<file path="src/rtl/spi_pkg.sv">
// rtl/spi_pkg.sv - shared types and constants for the SPI master controller
// Contents: spi_mode_t ({cpol,cpha}), spi_state_e (controller FSM states),
//           SPI_CPOL_BIT / SPI_CPHA_BIT (bit positions inside spi_mode_t).
package spi_pkg;

  typedef logic [1:0] spi_mode_t;

  typedef enum logic [2:0] {
    IDLE  = 3'd0,
    LEAD  = 3'd1,
    XFER  = 3'd2,
    TRAIL = 3'd3,
    GAP   = 3'd4
  } spi_state_e;

  localparam int SPI_CPOL_BIT = 1;
  localparam int SPI_CPHA_BIT = 0;

endpackage

</file>
<file path="src/rtl/spi_sck_gen.sv">
// rtl/spi_sck_gen.sv - half-period timer and registered sck generator
// Ports:
//   clk, rst            clock, synchronous active-high reset
//   start               reload the half-period counter (request accept)
//   run                 controller is outside IDLE
//   toggle_en           sck may toggle at the end of a half-period (XFER)
//   cpol                idle level of sck; loaded into sck while not running
//   sck                 registered serial clock
//   half_done           last cycle of the current half-period
//   lead_edge           sck leaves its idle level on the coming clk edge
//   trail_edge          sck returns to its idle level on the coming clk edge
module spi_sck_gen #(
  parameter int CLK_DIV = 4
) (
  input  logic clk,
  input  logic rst,
  input  logic start,
  input  logic run,
  input  logic toggle_en,
  input  logic cpol,
  output logic sck,
  output logic half_done,
  output logic lead_edge,
  output logic trail_edge
);

  localparam int CW = $clog2(CLK_DIV);
  localparam logic [CW-1:0] CNT_TOP = CW'(CLK_DIV - 1);

  logic [CW-1:0] cnt;

  assign half_done = run && (cnt == '0);

  // Strobes are high in the cycle before the edge, so the controller can
  // act on the same clk edge that moves sck.
  assign lead_edge  = toggle_en && half_done && (sck == cpol);
  assign trail_edge = toggle_en && half_done && (sck != cpol);

  always_ff @(posedge clk) begin
    if (rst) begin
      cnt <= '0;
      sck <= 1'b0;
    end else begin
      if (start) begin
        cnt <= CNT_TOP;
      end else if (!run) begin
        cnt <= '0;
      end else if (cnt == '0) begin
        cnt <= CNT_TOP;
      end else begin
        cnt <= cnt - 1'b1;
      end

      if (!run) begin
        sck <= cpol;
      end else if (toggle_en && half_done) begin
        sck <= ~sck;
      end
    end
  end

endmodule

</file>
<file path="src/rtl/spi_master_ctrl.sv">
// rtl/spi_master_ctrl.sv - SPI master: one request word to one framed transfer
// Build option: SPI_LSB_FIRST_EN reverses shift direction (LSB first).
// Ports:
//   clk, rst            clock, synchronous active-high reset
//   mode                {CPOL,CPHA}, latched at accept
//   tx_valid/tx_ready   request handshake; tx_data is the word to send
//   rx_valid            one-cycle pulse when rx_data is updated
//   rx_data             received word, held until the next rx_valid
//   busy                controller outside IDLE
//   ss, sck, mosi       SPI bus outputs (ss active-low), all registered
//   miso                SPI serial data in
module spi_master_ctrl
  import spi_pkg::*;
#(
  parameter int DATA_W  = 8,
  parameter int CLK_DIV = 4
) (
  input  logic              clk,
  input  logic              rst,
  input  logic [1:0]        mode,
  input  logic              tx_valid,
  output logic              tx_ready,
  input  logic [DATA_W-1:0] tx_data,
  output logic              rx_valid,
  output logic [DATA_W-1:0] rx_data,
  output logic              busy,
  output logic              ss,
  output logic              sck,
  output logic              mosi,
  input  logic              miso
);

  localparam logic [2:0] ST_IDLE  = 3'(IDLE);
  localparam logic [2:0] ST_LEAD  = 3'(LEAD);
  localparam logic [2:0] ST_XFER  = 3'(XFER);
  localparam logic [2:0] ST_TRAIL = 3'(TRAIL);
  localparam logic [2:0] ST_GAP   = 3'(GAP);

  localparam int EW = $clog2(2 * DATA_W + 1);
  localparam logic [EW-1:0] LAST_EDGE = EW'(2 * DATA_W - 1);

  logic [2:0]        state;
  spi_mode_t         mode_q;
  logic [DATA_W-1:0] shreg;
  logic [EW-1:0]     edge_cnt;

  logic accept;
  logic run;
  logic cpol;
  logic cpha;
  logic half_done;
  logic lead_edge;
  logic trail_edge;
  logic sample_edge;
  logic shift_edge;
  logic last_edge;

`ifdef SPI_LSB_FIRST_EN
  function automatic logic out_bit(input logic [DATA_W-1:0] v);
    return v[0];
  endfunction

  function automatic logic [DATA_W-1:0] shift_in(input logic [DATA_W-1:0] v, input logic b);
    return {b, v[DATA_W-1:1]};
  endfunction
`else
  function automatic logic out_bit(input logic [DATA_W-1:0] v);
    return v[DATA_W-1];
  endfunction

  function automatic logic [DATA_W-1:0] shift_in(input logic [DATA_W-1:0] v, input logic b);
    return {v[DATA_W-2:0], b};
  endfunction
`endif

  assign tx_ready = (state == ST_IDLE) && !rst;
  assign busy     = (state != ST_IDLE);
  assign accept   = tx_valid && tx_ready;
  assign run      = (state != ST_IDLE);

  // In IDLE sck follows the live mode input; once a frame starts it uses
  // the latched copy so mode changes mid-frame are ignored.
  assign cpol = run ? mode_q[SPI_CPOL_BIT] : mode[SPI_CPOL_BIT];
  assign cpha = mode_q[SPI_CPHA_BIT];

  assign sample_edge = cpha ? trail_edge : lead_edge;
  assign shift_edge  = cpha ? lead_edge  : trail_edge;
  assign last_edge   = (edge_cnt == LAST_EDGE);

  spi_sck_gen #(
    .CLK_DIV(CLK_DIV)
  ) u_sck_gen (
    .clk        (clk),
    .rst        (rst),
    .start      (accept),
    .run        (run),
    .toggle_en  (state == ST_XFER),
    .cpol       (cpol),
    .sck        (sck),
    .half_done  (half_done),
    .lead_edge  (lead_edge),
    .trail_edge (trail_edge)
  );

  always_ff @(posedge clk) begin
    if (rst) begin
      state    <= ST_IDLE;
      mode_q   <= '0;
      shreg    <= '0;
      edge_cnt <= '0;
      ss       <= 1'b1;
      mosi     <= 1'b0;
      rx_valid <= 1'b0;
      rx_data  <= '0;
    end else begin
      rx_valid <= 1'b0;
      case (state)
        ST_IDLE: begin
          if (accept) begin
            mode_q   <= mode;
            shreg    <= tx_data;
            edge_cnt <= '0;
            ss       <= 1'b0;
            state    <= ST_LEAD;
            // CPHA=0 slaves sample on the first edge, so the first bit
            // must already be on the wire when ss falls.
            if (!mode[SPI_CPHA_BIT]) begin
              mosi <= out_bit(tx_data);
            end
          end
        end

        ST_LEAD: begin
          if (half_done) begin
            state <= ST_XFER;
          end
        end

        ST_XFER: begin
          if (sample_edge) begin
            shreg <= shift_in(shreg, miso);
          end
          // With CPHA=0 the final edge is a trailing one with no bit left.
          if (shift_edge && !(last_edge && !cpha)) begin
            mosi <= out_bit(shreg);
          end
          if (half_done) begin
            edge_cnt <= edge_cnt + 1'b1;
            if (last_edge) begin
              state <= ST_TRAIL;
            end
          end
        end

        ST_TRAIL: begin
          if (half_done) begin
            ss       <= 1'b1;
            rx_data  <= shreg;
            rx_valid <= 1'b1;
            state    <= ST_GAP;
          end
        end

        ST_GAP: begin
          if (half_done) begin
            state <= ST_IDLE;
          end
        end

        default: begin
          state <= ST_IDLE;
        end
      endcase
    end
  end

endmodule

</file>
<file path="config.mk">
export PLATFORM = asap7
export DESIGN_NAME = spi_master_ctrl
export DESIGN_NICKNAME = d
export VERILOG_FILES = /design/src/rtl/spi_pkg.sv /design/src/rtl/spi_sck_gen.sv /design/src/rtl/spi_master_ctrl.sv
export SDC_FILE = /design/constraint.sdc
export NUM_CORES = 1
export LEC_CHECK = 0
export ABC_AREA = 1
export BUFFER_PORTS_ARGS = -buffer_cell BUFx2_ASAP7_75t_R
export CORE_MARGIN = 1.2
export CORE_UTILIZATION = 51
export CORNER = TC
export DETAILED_ROUTE_END_ITERATION = 8
export PLACE_DENSITY_LB_ADDON = 0.05
export REMOVE_ABC_BUFFERS = 1
export SYNTH_ARGS = -nofsm -noshare
export SYNTH_HDL_FRONTEND = slang
export SYNTH_SLANG_ARGS = --single-unit
</file>
<file path="constraint.sdc">
# times in ps, capacitances in fF
create_clock -name clk -period 878 [get_ports clk]
set_clock_uncertainty 20 [all_clocks]
set_input_delay 175.6 -clock clk [delete_from_list [all_inputs] [get_ports clk]]
set_output_delay 175.6 -clock clk [all_outputs]
set_load 0.5 [all_outputs]
</file>
==> key figures, run 1 <==
Run status
  – Status: finished clean

STA
  – Final setup fails: 0
  – PnR worst setup slack: 370 ps
  – Fin crit share: 57.9%
  – Setup TNS: 0 ps
  – Worst relative slew slack: about two thirds
  – Slew at the pin with the worst max-slew slack: 106 ps
  – Final Hold Viols: 0
  – Slew Limit Fails: 0
  – Setup repair after global routing missed its margin: no
  – Fin crit period: between 500 and 600 ps
  – Fmax achieved: 1.97 GHz

Clock tree
  – Post-CTS sizing: 0
  – Max clock buf depth: 2
  – Clock slew at reported path FFs: approximately 30 ps
  – Number of H-tree levels: 2
  – CTS Sinks: 32
  – Post-CTS Hold Buffers: 0
  – Setup bufs post-CTS: 0
  – Num CTS Buffers: 5
  – TritonCTS clock tree: done
  – Worst-Skew Late Latency: 51 ps
  – Clock root buffer: BUFx2

Min path
  – Min-delay worst type: reg2reg

Setup path
  – WP data arrival: 313 ps
  – Reg2reg setup slack: approximately 520 ps
  – Setup CP Type: in2out
  – Worst Path Required: 682 ps
  – CP endpoint kind: output pin
  – Worst-path fanout max: 30
  – Startpoint Class: primary input

Yosys
  – Dominant cell type by area after synthesis: DFFHQNx1
  – Post-Synthesis Cells: 216
  – Synthesis Warnings: 1
  – Seq cells post-synth: 32
  – Seq/Total Area, Yosys: 36.9%
  – Syn Area/Cell: 0.117 um2
  – Synth top area share: 36.9%
  – Mapped Area: 25.3 um2
  – Yosys cell types: 22
  – Synth top area cells: DFFHQNx1 (37%), OA21x2 (10%), AO21x1 (7.3%)

Global route
  – First-pass GRT wire length: 713 um
  – Gr usage total: under 10%
  – Vias in the first global route: around 1700
  – Largest net degree at the start of global routing: 31
  – GRT Residual Overflow: 0

Floorplanning
  – Die area: 89.1 um2
  – Initial Util: 53.8%
  – Rows: 25
  – Chip height: 9.44 um
  – I/O pin count: 28
  – Core ar.: 47.0 um2
  – Die W: 9.44 um

Flow run
  – Max-Cap Viols: 0

Layout
  – Commonest non-fill, non-tap cell in the layout: INVx1
  – Area growth, synth to finish: 14.9%
  – # nets final: 260
  – Proportion of layout cells with a drive suffix above 1: 36.8%
  – Fin cells: 297
  – Inserted Diodes: 0
  – Most frequent cells in the layout: INVx1 (40), BUFx2 (34), DFFHQNx1 (32), OA21x2 (26), AO21x1 (21)
  – Core Util, Final: around three fifths

Routing
  – M4 wire length: approximately 29 um
  – Drc violations: 0
  – Drt pass-1 iters: 3
  – M3 routed WL: 192 um
  – Vias per cell: roughly 5.8
  – Routed WL per cell: ~1.4 um
  – Top sig layer: M5
  – Drt total wl: 419 um
  – Vias post-DR: 1709
  – M2 Wirelength: 182 um
  – Drt initial violations: 37
  – Routed Antenna Nets: 0

Place
  – Gpl congestion: 0.526
  – Number of cells in the design after placement: 289
  – HPWL after DPL: 321 um
  – I/O Buffers: 27
  – Post-Place Setup Slack: 370 ps

Pwr
  – Leakage: 0.0252 uW
  – Max IR drop VDD: approximately 1.5 mV
  – Power Density: 7410 mW/mm2
==> state kept, by name (all words and copies together) (netlist names) <==
register / count
rx_data: 8
shreg: 8
edge_cnt: 5
state: 3
mode_q: 2
u_sck_gen.cnt: 2
mosi: 1
rx_valid: 1
ss: 1
u_sck_gen.sck: 1
==> critical path: stages <==
cell and delay, ps:
BUFx2 20, INVx1 10, BUFx3 40, AND2x2 40, BUFx2 19
==> stage by stage <==
stage               instance area (um2)  total power (uW)  hold slack [ps]
floorplan                          24.9               177             36.7
global placement                   28.4               194             40.3
detailed placement                 28.4               194             38.8
CTS                                29.1               217             39.2
global route                       29.1               225             42.2
finish                             29.1               215             39.2
==> final cells by class <==
type	count	area [um2]
Sequential cell	32	9.33
Timing Repair Buffer	28	2.06
Multi-Input combinational cell	135	13.6
Tap cell	50	1.46
Inverter	44	2.00
Fill cell	285	18.0
Clock buffer	8	0.627
==> path summary, 6_finish.rpt <==
kind / from / to / cells after the start
hold / removal: edge_cnt[1] / edge_cnt[1] / 1
setup / recovery: rst / tx_ready / 5
setup reg to reg: state[0] / shreg[7] / 9
hold reg to reg: edge_cnt[1] / edge_cnt[1] / 1
==> synthesized netlist by cell type <==
master	count
BUFx2	5
AO221x1	1
OA211x2	1
NOR2x2	2
OR3x1	3
NAND2x1	7
INVx2	3
INVx1	40
XNOR2x2	1
AND4x2	1
NOR2x1	20
INVx3	1
AND2x2	17
DFFHQNx1	32
NAND3x1	3
OA21x2	26
AOI21x1	7
AND3x1	7
AO21x1	21
OAI21x1	14
AOI211x1	1
NAND2x2	3
==> logic make-up after synthesis <==
| group | Yosys count | synth area share [%] |
|---|---|---|
| XOR/XNOR | 1 | 0.634 |
| buffers and inverters | 49 | 9.34 |
| AO/OA/AOI/OAI | 71 | 29.2 |
| flip-flops | 32 | 36.9 |
| AND/OR/NAND/NOR | 63 | 23.9 |
==> per-layer routing <==
| metal | GRT usage, % | vias to the layer above |
|---|---|---|
| M7 | 0 | - |
| M6 | 0 | 0 |
| M5 | 2.25 | 0 |
| M4 | 2.39 | 16 |
| M3 | 12.0 | 57 |
| M2 | 13.7 | 888 |
| M1 | - | 748 |
==> power breakdown <==
group	leakage (uW)	internal, uW	switching (uW)
logic	0.0175	48.7	69.6
registers	0.00713	65.1	7.47
clock network	0.000614	10.1	14.3
total	0.0252	124	91.4
Power figures use the tool's default switching activity.
==> run 2: changes to the inputs <==
==> constraint.sdc (replaced) <==
# times in ps, capacitances in fF
create_clock -name clk -period 410 [get_ports clk]
set_clock_uncertainty 20 [all_clocks]
set_input_delay 82 -clock clk [delete_from_list [all_inputs] [get_ports clk]]
set_output_delay 82 -clock clk [all_outputs]
set_load 0.5 [all_outputs]
==> key figures, run 2 (same netlist as run 1, synthesis figures left out) <==
Place
  – Gpl congestion: 0.519
  – HPWL after DPL: 327 um
  – Placed Area: approximately 28 um2
  – I/O Buffers: 27

Clock tree
  – TritonCTS clock tree: done
  – Clock slew at reported path FFs: just under 30 ps
  – Post-CTS sizing: 0
  – Post-CTS Hold Buffers: 0
  – CTS Sinks: 32
  – Num CTS Buffers: 5
  – Clock root buffer: BUFx2
  – Max clock buf depth: 2
  – Worst-Skew Late Latency: 50 ps
  – Setup bufs post-CTS: 0
  – Number of H-tree levels: 2

Routing
  – Vias post-DR: 1717
  – Vias per cell: 5.80
  – Drt total wl: 414 um
  – Routed WL per cell: 1.40 um
  – Drt initial violations: 15
  – Drt pass-1 iters: 2
  – Drc violations: 0
  – Routed Antenna Nets: 0

STA
  – Worst relative slew slack: roughly 70%
  – Setup repair after global routing missed its margin: no
  – Setup TNS: 0 ps
  – Fin crit period: 347 ps
  – Final setup fails: 0
  – Final Hold Viols: 0
  – Fin crit share: 84.7%
  – Fmax achieved: about 2.9 GHz
  – Slew Limit Fails: 0
  – Slew at the pin with the worst max-slew slack: 100 ps

Floorplanning
  – Die area: 89.1 um2
  – Core ar.: 47.0 um2
  – Die W: 9.44 um
  – Initial Util: around 54%
  – Rows: 25
  – I/O pin count: 28
  – Chip height: 9.44 um

Setup path
  – Crit path from: state[2]
  – WP data arrival: 366 ps
  – Reg2reg start: state[2]
  – Startpoint Class: flop
  – Worst Path Required: 428 ps
  – Crit path capture: shreg[6]
  – Worst R2R End: shreg[6]
  – Worst-path fanout max: 15
  – Setup CP Type: reg2reg
  – Reg2reg path depth: 9
  – CP endpoint kind: flop
  – Reg2reg setup slack: 63 ps

Pwr
  – Switch Pwr: roughly 190 uW
  – Clock Power Share: 11.2%
  – Power Density: 15800 mW/mm2
  – Pint: 265 uW
  – Comb pwr share: 54.9%
  – Switching Share: between 40 and 50%
  – Leakage: 0.0252 uW
  – Max IR drop VDD: between 2 and 3 mV
  – Sequential Power Share: 33.8%

Layout
  – Biggest registers after layout: rx_data: 8 flops, shreg: 8 flops, edge_cnt: 5 flops
  – Area of the multi-input gates: 13.6 um2
  – Fillers: 292
  – Commonest non-fill, non-tap cell in the layout: INVx1
  – Fin area: 29.0 um2
  – # nets final: 260
  – Reg area: 9.33 um2
  – Inserted Diodes: 0
  – Area growth, synth to finish: 14.8%
  – Proportion of layout cells with a drive suffix above 1: 36.6%
  – Most frequent cells in the layout: INVx1 (40), BUFx2 (32), DFFHQNx1 (32), OA21x2 (26), AO21x1 (21)

Global route
  – GRT Residual Overflow: 0
  – Vias in the first global route: 1664
  – First-pass GRT wire length: 705 um
  – Largest net degree at the start of global routing: 29
  – Gr usage total: roughly 6.3%

Run status
  – Status: finished clean

Flow run
  – Max-Cap Viols: 0

Min path
  – Min-delay worst type: in2reg
-- run 2: changes by cell type in the layout (fill, tap and decap cells not counted) --
cell | previous run | this run
BUFx4f | 1 | 2
BUFx2 | 34 | 32
-- run 2: layer usage --
metal  vias to the layer above  global-route usage, %  routed length (um)
M7                           -                      0                   0
M6                           0                      0                   0
M5                           0                   2.53                  16
M4                          16                   2.67                  33
M3                          62                   11.7                 189
M2                         892                   13.8                 174
M1                         747                      -                   -
-- run 2: worst min-delay path by stage --
stage	startpoint	to	slack (ps)	cells past startpoint
6_report	rst	edge_cnt[1]	25	2
5_1_grt	rst	edge_cnt[1]	23	2
4_1_cts	rst	edge_cnt[1]	24	2
3_5_place_dp	edge_cnt[1]	edge_cnt[1]	40	1
3_3_place_gp	edge_cnt[1]	edge_cnt[1]	39	1
2_1_floorplan	edge_cnt[1]	edge_cnt[1]	37	1
-- run 2: cell type report --
class / instances / area share (%)
inverters: 44 / 6.88
flip-flops and latches: 32 / 32.1
multi-input cells: 135 / 46.8
clock buffers: 7 / 2.06
well taps: 50 / 5.02
repair buffers: 28 / 7.08
-- run 2: critical path, stage by stage, from the launching register on --
cell	delay [ps]
DFFHQNx1	70
NAND2x2	34
NOR2x2	38
NAND2x2	31
INVx1	19
NAND3x1	22
OAI21x1	13
OAI21x1	47
NOR2x1	24
NOR2x1	14
-- run 2: power by group through the flow --
stage / sequential, uW / combinational (uW) / clock (uW)
final: 155 / 252 / 51.6
after global routing: 157 / 269 / 54.8
after CTS: 155 / 254 / 52.3
after detailed placement: 160 / 253 / 0
after global placement: 160 / 253 / 0
after floorplan: 159 / 220 / 0
-- run 2: stage by stage --
stage / total power, uW / cells / utilization (%) / hold slack (ps) / setup WS (ps)
3_3_place_gp: 413 / 289 / 60.5 / 39.3 / 61.6
6_report: 459 / 296 / 61.7 / 24.6 / 62.6
2_1_floorplan: 379 / 211 / - / 36.7 / 46.3
3_5_place_dp: 413 / 289 / 60.5 / 39.8 / 62.1
4_1_cts: 462 / 296 / 61.7 / 24.1 / 60.7
5_1_grt: 481 / 296 / 61.7 / 22.7 / 42.9
